### config.mk
export PLATFORM = ihp-sg13g2
export DESIGN_NAME = cdc_fifo_unpacker
export DESIGN_NICKNAME = d
export VERILOG_FILES = /design/src/rtl/cdc_fifo_pkg.sv /design/src/rtl/cdc_fifo_unpacker.sv
export SDC_FILE = /design/constraint.sdc
export NUM_CORES = 1
export LEC_CHECK = 0
export BUFFER_PORTS_ARGS = -buffer_cell sg13g2_buf_2
export CORE_MARGIN = 20
export CORE_UTILIZATION = 48
export DETAILED_ROUTE_END_ITERATION = 16
export MAX_ROUTING_LAYER = Metal4
export PLACE_DENSITY = 0.77
export SYNTH_ARGS = -nofsm -noshare
export SYNTH_HDL_FRONTEND = slang
export SYNTH_SLANG_ARGS = --single-unit
### constraint.sdc
create_clock -name clk_DB -period 1.1 [get_ports clk_DB]
set_clock_uncertainty 0.15 [all_clocks]
set_input_delay 0.22 -clock clk_DB [delete_from_list [all_inputs] [get_ports clk_DB]]
set_output_delay 0.22 -clock clk_DB [all_outputs]
set_load 0.005 [all_outputs]
### src/rtl/cdc_fifo_pkg.sv
// Shared types and helpers for the CDC FIFO receiver-side unpacker.
package cdc_fifo_pkg;

    // Counter width helper: at least one bit, even when only one beat exists.
    function automatic int safe_clog2(input int n);
        return (n <= 1) ? 1 : $clog2(n);
    endfunction

    typedef enum logic {
        UNP_EMPTY,
        UNP_SHIFT
    } unp_state_t;

endpackage

### src/rtl/cdc_fifo_unpacker.sv
// Receiver-domain unpacker behind the CDC FIFO: dequeues DataWidth words and
// emits them as DataWidth/OutWidth beats, LSB beat first, one beat per clock.
// Optional macro CDC_UNPACK_WORDCNT_EN adds a 32-bit WordCount_DB output
// that counts dequeued words.
module cdc_fifo_unpacker
    import cdc_fifo_pkg::*;
#(
    parameter int DataWidth = 32,
    parameter int OutWidth  = 8
) (
    input  logic                 clk_DB,
    input  logic                 rst_n,
    input  logic                 DataValid_DB,
    input  logic [DataWidth-1:0] DataOut_DB,
    output logic                 Deq_DB,
`ifdef CDC_UNPACK_WORDCNT_EN
    output logic [31:0]          WordCount_DB,
`endif
    output logic                 BeatValid_DB,
    output logic [OutWidth-1:0]  BeatData_DB,
    output logic                 BeatLast_DB,
    input  logic                 BeatReady_DB
);

    localparam int Ratio        = DataWidth / OutWidth;
    localparam int BeatCntWidth = safe_clog2(Ratio);
    localparam logic [BeatCntWidth-1:0] LastCnt = BeatCntWidth'(Ratio - 1);

    if (DataWidth % OutWidth != 0) begin : g_bad_width
        $error("cdc_fifo_unpacker: DataWidth must be a multiple of OutWidth");
    end

    unp_state_t              state_q, state_d;
    logic [DataWidth-1:0]    shift_q, shift_d;
    logic [DataWidth-1:0]    shift_next;
    logic [BeatCntWidth-1:0] cnt_q, cnt_d;
    logic                    load;
    logic                    accept;
    logic                    last;

    // Next beat moves into the low slice; with a single beat per word there is nothing to shift.
    if (Ratio > 1) begin : g_shift
        assign shift_next = {{OutWidth{1'b0}}, shift_q[DataWidth-1:OutWidth]};
    end else begin : g_noshift
        assign shift_next = shift_q;
    end

    // Load/advance/drain decision; a word is loaded on the same edge the previous last beat leaves.
    always_comb begin
        state_d = state_q;
        shift_d = shift_q;
        cnt_d   = cnt_q;
        last    = (cnt_q == LastCnt);
        accept  = (state_q == UNP_SHIFT) && BeatReady_DB;
        load    = DataValid_DB && ((state_q == UNP_EMPTY) || (accept && last));
        if (load) begin
            shift_d = DataOut_DB;
            cnt_d   = '0;
            state_d = UNP_SHIFT;
        end else if (accept && !last) begin
            shift_d = shift_next;
            cnt_d   = cnt_q + 1'b1;
        end else if (accept) begin
            state_d = UNP_EMPTY;
        end
    end

    // Dequeue is the combinational load strobe, suppressed while reset is asserted.
    always_comb begin
        Deq_DB = load && rst_n;
    end

    // State, shift register and beat counter.
    always_ff @(posedge clk_DB or negedge rst_n) begin
        if (!rst_n) begin
            state_q <= UNP_EMPTY;
            shift_q <= '0;
            cnt_q   <= '0;
        end else begin
            state_q <= state_d;
            shift_q <= shift_d;
            cnt_q   <= cnt_d;
        end
    end

    // Outputs come straight from flops; last is qualified by valid so it reads 0 when idle.
    always_comb begin
        BeatValid_DB = (state_q == UNP_SHIFT);
        BeatData_DB  = shift_q[OutWidth-1:0];
        BeatLast_DB  = (state_q == UNP_SHIFT) && last;
    end

`ifdef CDC_UNPACK_WORDCNT_EN
    logic [31:0] wcnt_q, wcnt_d;

    // Word counter: +1 per dequeued word, wraps naturally.
    always_comb begin
        wcnt_d = wcnt_q;
        if (load) begin
            wcnt_d = wcnt_q + 32'd1;
        end
    end

    // Word counter register.
    always_ff @(posedge clk_DB or negedge rst_n) begin
        if (!rst_n) begin
            wcnt_q <= '0;
        end else begin
            wcnt_q <= wcnt_d;
        end
    end

    assign WordCount_DB = wcnt_q;
`endif

endmodule

### ihp-sg13g2_excerpts/config.mk
# Some lines of ihp-sg13g2/config.mk
# A value set with ?= is a default, which the design's own settings replace.
export DONT_USE_CELLS += \
sg13g2_lgcp_1 \
sg13g2_sighold \
sg13g2_slgcp_1 \
sg13g2_dfrbp_2
export CORE_MARGIN ?= 17.5
export PLACE_DENSITY ?= 0.65
export MIN_ROUTING_LAYER    ?= Metal2
export MAX_ROUTING_LAYER    ?= Metal5
### ihp-sg13g2_excerpts/tech.lef
# Some lines of ihp-sg13g2/lef/sg13g2_tech.lef
LAYER Metal1
  TYPE ROUTING ;
  DIRECTION HORIZONTAL ;
  PITCH 0.42 ;
  WIDTH 0.16 ;
END Metal1
LAYER Metal2
  TYPE ROUTING ;
  DIRECTION VERTICAL ;
  PITCH 0.48 ;
  WIDTH 0.20 ;
END Metal2
LAYER Metal3
  TYPE ROUTING ;
  DIRECTION HORIZONTAL ;
  PITCH 0.42 ;
  WIDTH 0.20 ;
END Metal3
LAYER Metal4
  TYPE ROUTING ;
  DIRECTION VERTICAL ;
  PITCH 0.48 ;
  WIDTH 0.20 ;
END Metal4
LAYER Metal5
  TYPE ROUTING ;
  DIRECTION HORIZONTAL ;
  PITCH 0.42 ;
  WIDTH 0.20 ;
END Metal5
# Some lines of ihp-sg13g2/lef/sg13g2_stdcell.lef
SITE CoreSite
  CLASS CORE ;
  SIZE 0.48 BY 3.78 ;
END CoreSite
### ihp-sg13g2_excerpts/setRC.tcl
# Some lines of ihp-sg13g2/setRC.tcl
# Resistance in kohm and capacitance in pF, per um of wire. Final timing uses extracted values instead.
set_layer_rc -layer Metal2 -resistance 2.53519E-03 -capacitance 1.69121E-04
set_layer_rc -layer Metal3 -resistance 1.54329E-03 -capacitance 1.82832E-04
set_layer_rc -layer Metal4 -resistance 6.31424E-04 -capacitance 1.66454E-04
set_layer_rc -layer Metal5 -resistance 6.84051E-04 -capacitance 8.57431E-05
set_wire_rc -signal -resistance 2.07259E-03 -capacitance 1.73072E-04
set_wire_rc -clock -resistance 2.48603E-03 -capacitance 1.44812E-04
### ihp-sg13g2_excerpts/cells.lib
/* An excerpt, not the whole library; the values are those that the flow read. Cells: for some kinds
   of gate, the type with the most total area after synthesis. It also covers part of the worst
   setup path after layout. Delay tables are given for some arcs of that path, cut to the rows and
   columns near its slews and loads. The other tables are samples, cut to their first index points.
   Other cells, attributes and tables are omitted. */
/* ihp-sg13g2/lib/sg13g2_stdcell_typ_1p20V_25C.lib */
library (sg13g2_stdcell_typ_1p20V_25C) {
  delay_model : table_lookup;
  capacitive_load_unit (1,pf);
  leakage_power_unit : "1pW";
  time_unit : "1ns";
  voltage_unit : "1V";
  input_threshold_pct_fall : 50;
  input_threshold_pct_rise : 50;
  nom_temperature : 25;
  nom_voltage : 1.2;
  output_threshold_pct_fall : 50;
  output_threshold_pct_rise : 50;
  slew_lower_threshold_pct_fall : 20;
  slew_lower_threshold_pct_rise : 20;
  slew_upper_threshold_pct_fall : 80;
  slew_upper_threshold_pct_rise : 80;
  operating_conditions (sg13g2_stdcell_typ_1p20V_25C) {
    process : 1;
    temperature : 25;
    voltage : 1.2;
  }
  power_lut_template (POWER_7x7ds1) {
    variable_1 : input_transition_time;
    variable_2 : total_output_net_capacitance;
  }
  lu_table_template (TIMING_DELAY_7x7ds1) {
    variable_1 : input_net_transition;
    variable_2 : total_output_net_capacitance;
  }
  power_lut_template (passive_POWER_7x1ds1) {
    variable_1 : input_transition_time;
  }
  cell (sg13g2_a21oi_2) {
    area : 14.5152;
    pin (Y) {
      direction : "output";
      function : "!((A1*A2)+B1)";
      timing () {
        related_pin : "A1";
        timing_sense : negative_unate;
        timing_type : combinational;
        cell_rise (TIMING_DELAY_7x7ds1) {
          index_1 ("0.0966, 0.174");
          index_2 ("0.001, 0.0468");
          values ( \
            "0.0672979, 0.210893", \
            "0.0802396, 0.238021" \
          );
        }
      }
    }
    pin (A1) {
      direction : "input";
      capacitance : 0.00581304;
    }
    pin (A2) {
      direction : "input";
      capacitance : 0.00608028;
    }
    pin (B1) {
      direction : "input";
      capacitance : 0.00564011;
    }
  }
  cell (sg13g2_and2_1) {
    area : 9.072;
    pin (X) {
      direction : "output";
      function : "(A*B)";
      timing () {
        related_pin : "B";
        timing_sense : positive_unate;
        timing_type : combinational;
        cell_rise (TIMING_DELAY_7x7ds1) {
          index_1 ("0.0186, 0.0966");
          index_2 ("0.001, 0.0234, 0.039");
          values ( \
            "0.0708644, 0.139707, 0.183297", \
            "0.101782, 0.171414, 0.21506" \
          );
        }
      }
    }
    pin (A) {
      direction : "input";
      capacitance : 0.00254256;
    }
    pin (B) {
      direction : "input";
      capacitance : 0.00253612;
    }
  }
  cell (sg13g2_buf_2) {
    area : 9.072;
    pin (X) {
      direction : "output";
      function : "A";
      timing () {
        related_pin : "A";
        timing_sense : positive_unate;
        timing_type : combinational;
        cell_rise (TIMING_DELAY_7x7ds1) {
          index_1 ("0.0186, 0.0966");
          index_2 ("0.001, 0.0468");
          values ( \
            "0.0560683, 0.126202", \
            "0.0935084, 0.164723" \
          );
        }
      }
    }
    pin (A) {
      direction : "input";
      capacitance : 0.00261926;
    }
  }
  cell (sg13g2_buf_8) {
    area : 23.5872;
    cell_leakage_power : 692.69;
    pin (X) {
      direction : "output";
      function : "A";
      timing () {
        related_pin : "A";
        timing_sense : positive_unate;
        timing_type : combinational;
        cell_rise (TIMING_DELAY_7x7ds1) {
          index_1 ("0.0186, 0.0966, 0.174");
          index_2 ("0.001, 0.1872, 0.312");
          values ( \
            "0.0558704, 0.128711, 0.172578", \
            "0.0936785, 0.167695, 0.211413", \
            "0.118276, 0.194256, 0.23788" \
          );
        }
      }
    }
    pin (A) {
      direction : "input";
      capacitance : 0.00856578;
    }
  }
  cell (sg13g2_dfrbpq_1) {
    area : 48.9888;
    cell_leakage_power : 510.516;
    pin (Q) {
      direction : "output";
      function : "IQ";
    }
    pin (CLK) {
      direction : "input";
      capacitance : 0.00276968;
      internal_power () {
        rise_power (passive_POWER_7x1ds1) {
          index_1 ("0.0186, 0.0966");
          values ( \
            "0.0110468, 0.0106605" \
          );
        }
      }
    }
    pin (D) {
      direction : "input";
      capacitance : 0.00141962;
    }
    pin (RESET_B) {
      direction : "input";
      capacitance : 0.00508666;
    }
    ff (IQ,IQN) {
      clear : "RESET_B'";
      clocked_on : "CLK";
      next_state : "D";
    }
  }
  cell (sg13g2_dfrbpq_2) {
    area : 50.8032;
    pin (Q) {
      direction : "output";
      function : "IQ";
      timing () {
        related_pin : "CLK";
        timing_sense : non_unate;
        timing_type : rising_edge;
        cell_rise (TIMING_DELAY_7x7ds1) {
          index_1 ("0.0186, 0.0966");
          index_2 ("0.001, 0.0468");
          values ( \
            "0.167479, 0.239245", \
            "0.205028, 0.276785" \
          );
        }
      }
    }
    pin (CLK) {
      direction : "input";
      capacitance : 0.00277906;
    }
    pin (D) {
      direction : "input";
      capacitance : 0.00142328;
    }
    pin (RESET_B) {
      direction : "input";
      capacitance : 0.00513072;
    }
    ff (IQ,IQN) {
      clear : "RESET_B'";
      clocked_on : "CLK";
      next_state : "D";
    }
  }
  cell (sg13g2_mux2_1) {
    area : 18.144;
    cell_leakage_power : 246.339;
    pin (X) {
      direction : "output";
      function : "(!S*A0)+(S*A1)";
      internal_power () {
        related_pin : "S";
        rise_power (POWER_7x7ds1) {
          index_1 ("0.0186, 0.0966");
          index_2 ("0.001, 0.0234, 0.039");
          values ( \
            "0.00907677, 0.00945737, 0.00948487", \
            "0.00898543, 0.00934673, 0.00940513" \
          );
        }
      }
    }
    pin (A0) {
      direction : "input";
      capacitance : 0.00278055;
    }
    pin (A1) {
      direction : "input";
      capacitance : 0.00288461;
    }
    pin (S) {
      direction : "input";
      capacitance : 0.00505031;
    }
  }
  cell (sg13g2_nand2_1) {
    area : 7.2576;
    cell_leakage_power : 81.2456;
    pin (Y) {
      direction : "output";
      function : "!(A*B)";
    }
    pin (A) {
      direction : "input";
      capacitance : 0.00288593;
    }
    pin (B) {
      direction : "input";
      capacitance : 0.00297812;
    }
  }
  cell (sg13g2_nand3_1) {
    area : 9.072;
    pin (Y) {
      direction : "output";
      function : "!(A*B*C)";
      timing () {
        related_pin : "C";
        timing_sense : negative_unate;
        timing_type : combinational;
        cell_fall (TIMING_DELAY_7x7ds1) {
          index_1 ("0.0186, 0.0966, 0.174");
          index_2 ("0.001, 0.0234");
          values ( \
            "0.0571511, 0.192513", \
            "0.0828929, 0.223763", \
            "0.099889, 0.250183" \
          );
        }
      }
    }
    pin (A) {
      direction : "input";
      capacitance : 0.00287977;
    }
    pin (B) {
      direction : "input";
      capacitance : 0.00300949;
    }
    pin (C) {
      direction : "input";
      capacitance : 0.00297917;
    }
  }
  cell (sg13g2_o21ai_1) {
    area : 9.072;
    cell_leakage_power : 126.64;
    pin (Y) {
      direction : "output";
      function : "!((A1+A2)*B1)";
    }
    pin (A1) {
      direction : "input";
      capacitance : 0.00337155;
    }
    pin (A2) {
      direction : "input";
      capacitance : 0.0033406;
    }
    pin (B1) {
      direction : "input";
      capacitance : 0.00320963;
    }
  }
}
* Use of the excerpt's cells after synthesis *
instances and area
  cell                           number  area (µm²)
  dfrbpq_1                       35      1714.6
  mux2_1                         48      870.9
  buf_8                          6       141.5
  nand2_1                        18      130.6
  o21ai_1                        9       81.6
  nand3_1                        2       18.1
  a21oi_2                        1       14.5
  and2_1                         1       9.1
  types not in the excerpt (10)  20      185.0
  total                          140     3166.1

* Slew, load and delay along the final worst setup path *
With extracted wires. A load is pins plus wire; the timer also models wire resistance, so a delay can differ from the table's value at that load.

start of the path
  path kind = flip-flop to output port
  launch clock arrival = 0.2178 ns

arc by arc
  cell      pins      edge in and out  wire delay to the input (ns)  input slew (ns)  fanout  load (pF)  arc delay (ns)  arrival at the output (ns)
  dfrbpq_2  CLK to Q  rise to rise     0.0000                        0.0408           2       0.0079     0.1890          0.4068
  nand3_1   C to Y    rise to fall     0.0001                        0.0312           2       0.0112     0.1232          0.5301
  a21oi_2   A1 to Y   fall to rise     0.0001                        0.1136           2       0.0134     0.1097          0.6399
  buf_8     A to X    rise to rise     0.0001                        0.0815           2       0.0099     0.0899          0.7298
  and2_1    B to X    rise to rise     0.0001                        0.0216           1       0.0036     0.0802          0.8101
  buf_2     A to X    rise to rise     0.0000                        0.0303           1       0.0095     0.0747          0.8848

at the end point
  arrival time = 0.8849 ns
  required time = 0.7300 ns
  path slack = -0.1549 ns

==> summary.txt <==
Placed design
  – Placed standard-cell area: 3700 sq um
  – RD Place Congestion: 0.642
  – Post-Place Cells: 196
  – IO Port Bufs: 46
  – DP HPWL: 4670 um
  – Setup WS pre-CTS: -90.6 ps

Global route
  – Metal2 Track Usage GR: 15.3%
  – Gr usage total: 8.34%
  – Largest net degree at the start of global routing: 9
  – Metal3 usage: 9.42%
  – Grt ovf: 0
  – Metal4 Resource Use GR: 0%
  – GRT busiest layer: Metal2
  – Antenna violations before repair: 0
  – Number of global-route vias before repair: 1367
  – Global-route wire length before repair: 9200 um

Setup path
  – Crit path depth: 5
  – Worst reg2reg path endpoint: BeatValid_DB
  – R2R setup slack: -120 ps
  – Worst-path maximum fanout: 2
  – CP endpoint kind: output pin
  – CP Data Arrival Time: 880 ps
  – CP max stage cell: dfrbpq_2
  – Buffers and inverters on the worst path: 2
  – FF-to-FF path depth: 10
  – CP Cell Sequence: nand3_1 -> a21oi_2 -> buf_8 -> and2_1 -> buf_2
  – Critical path class: flip-flop to output pin
  – Critical Path Source Type: flip-flop
  – FF-to-FF Start: cnt_q[0]
  – Required time of the critical path: 730 ps
  – Top delay family on crit path: simple AND/OR/NAND/NOR gates
  – CP peak stage delay: 190 ps

Cells and area
  – # diodes: 0
  – Area delta synth->final: 29.9%
  – Share of layout cells above drive strength 1: 35.6%
  – Post-route cell area: 4110 sq um
  – Fillcell total: 283
  – Multi-input logic area: 1210 sq um
  – Fin cells: 225
  – Nets: 256
  – Flip-flop and latch area: 1720 sq um
  – Core Util, Final: 67.4%

Clock tree
  – Clk slew on worst S/H paths: 40 ps
  – Clock sinks: 35
  – CTS Buf Count: 9
  – CTS tree: done
  – Root Driver: buf_4
  – Worst-case clock buffer depth: 2
  – H-tree Lvls: 3
  – Worst skew pair latency: 220 ps

Power
  – Sequential Power Share: 52.8%
  – Sw Ratio: 20.9%
  – P_int: 3900 uW
  – IR drop worst, VDD: 21.5 mV
  – Sw power: 1030 uW
  – Static Leak: 0.159 uW
  – Combinational share of power: 34.3%
  – Power share of the clock group: 13.0%
  – Power Density: 1200 nW/um^2

Status
  – Status: complete, but fails checks
  – Failing checks: negative setup slack

Drt
  – Remaining DRCs: 0
  – Drt pass-1 iters: 4
  – Final WL: 6130 um
  – Vias: 1248
  – DRT iter0 DRCs: 30
  – DR WL/cell: 27.3 um
  – Vias per cell: 5.55
  – Remaining antenna violation count: 0

Yosys
  – Avg Synthesized Cell Area: 22.6 sq um
  – YS warnings: 1
  – Post-synthesis sequential area ratio: 54.2%
  – Cell Area, Synth: 3170 sq um
  – Syn nets: 176
  – Synth top area cells: dfrbpq_1 54%, mux2_1 28%, buf_8 4.5%, nand2_1 4.1%, o21ai_1 2.6%
  – Synth cell types: 18
  – Cells after synthesis: 140
  – Synth Register Bits: 35
  – Area leader, netlist: dfrbpq_1
  – Area share of the leading cell type in the synthesized netlist: 54.2%

Timing
  – Setup WS post-layout: -155 ps
  – Slew margin rel.: 90.6%
  – Final Hold Fails: 0
  – Hold WS: 14.4 ps
  – Slew Viols, Final: 0
  – RSZ-0062 raised after global routing: yes
  – Fmax: 797 MHz
  – Final setup fails: 33
  – Actual slew at the worst max-slew pin: 236 ps
  – Crit share post-route: 114%
  – Max-fanout violation count: 0
  – Tmin final: 1250 ps

Floorplan
  – Row cnt: 20
  – Die Ht: 121 um
  – Die area: 14700 sq um
  – Initial core utilization: 51.9%
  – Tapcell Cnt: 0
  – # IOs: 47
  – Die W: 121 um
  – Core region area: 6100 sq um

Min path
  – Cell depth of the worst hold path: 3
  – Min-delay worst type: primary input to flip-flop
  – Hold endpoint: shift_q[31]
  – Worst hold start: DataOut_DB[31]

Flow run
  – Max cap viols: 0
## final cells by class
| class | instances | share of cell area (%) |
|---|---|---|
| sequential | 35 | 41.8 |
| inverter | 2 | 0.265 |
| timing repair buffer | 85 | 24.3 |
| clock inverter | 5 | 0.662 |
| multi-input combinational | 87 | 29.5 |
| clock buffer | 11 | 3.53 |
## cells in the final DEF (no fill, tap or decap)
master and count:
xor2_1 1, dfrbpq_2 2, and3_1 1, buf_4 9
dfrbpq_1 33, a21oi_1 1, a21oi_2 1, dlygate4sd3_1 2
buf_1 17, a21o_1 1, inv_1 7, a22oi_1 1
buf_8 9, nand2_1 18, nor2b_1 1, and2_1 1
mux2_1 48, o21ai_1 9, nand2b_1 2, buf_2 56
nand3_1 2, buf_16 3
## worst max path at each step
stage                      start           to  slack, ps
finish                  cnt_q[0]       Deq_DB       -150
global route            cnt_q[1]       Deq_DB       -220
CTS                     cnt_q[0]       Deq_DB       -170
detailed placement  BeatReady_DB  shift_q[22]        -90
global placement    BeatReady_DB       Deq_DB        -40
floorplan           BeatReady_DB       Deq_DB         10
## registers in the layout, indices dropped and copies added, names as in the netlist
| name | cells |
|---|---|
| BeatValid_DB | 1 |
| cnt_q | 2 |
| shift_q | 32 |
## worst reg2reg max path, stage by stage (launching register included)
cell	delay (ps)
dfrbpq_2	190
nand3_1	120
buf_1	100
buf_2	80
buf_1	60
buf_1	60
buf_1	60
buf_1	60
buf_1	60
buf_1	60
a21o_1	100
## per-layer routing
layer	vias up	wire length, um
Metal3	13	2580
Metal4	0	59
Metal2	568	3500
Metal1	667	-
Metal5	-	0
## cell families (layout without fill, tap and decap cells)
group / Yosys count / after routing / share of synthesized area, %
AO/OA/AOI/OAI: 13 / 13 / 4.07
buffers and inverters: 18 / 103 / 7.56
flip-flops: 35 / 35 / 54.2
XOR/XNOR: 1 / 1 / 0.458
AND/OR/NAND/NOR: 25 / 25 / 6.25
multiplexers: 48 / 48 / 27.5
## synthesized netlist by cell type, drive strengths merged
master / number
mux2: 48
o21ai: 9
nand2: 18
and3: 1
a22oi: 1
and2: 1
xor2: 1
a21oi: 2
dfrbpq: 35
nor2b: 1
inv: 2
nand3: 2
a21o: 1
nand2b: 2
buf: 16
## power by group through the flow
stage | registers (uW) | clock network, uW | logic [uW]
2_1_floorplan | 2580 | 0 | 1090
3_3_place_gp | 2610 | 0 | 1410
3_5_place_dp | 2620 | 0 | 1480
4_1_cts | 2610 | 658 | 1640
5_1_grt | 2640 | 711 | 1810
6_report | 2600 | 640 | 1690
## timing repair
action / CTS / global route
setup endpoints to repair: 8 / 36
pin swaps: 3 / 1
resized for setup: 12 / 3
endpoints found under the hold margin: 2 / 0
setup buffers: 15 / 2
hold buffers: 2 / 0
## metrics by stage
step,setup TNS [ps],power (uW)
2_1_floorplan,0,3670
3_3_place_gp,-562,4020
3_5_place_dp,-1510,4100
4_1_cts,-1870,4910
5_1_grt,-3580,5160
6_report,-1940,4930
Note: power is estimated with default switching activity, not from simulation.
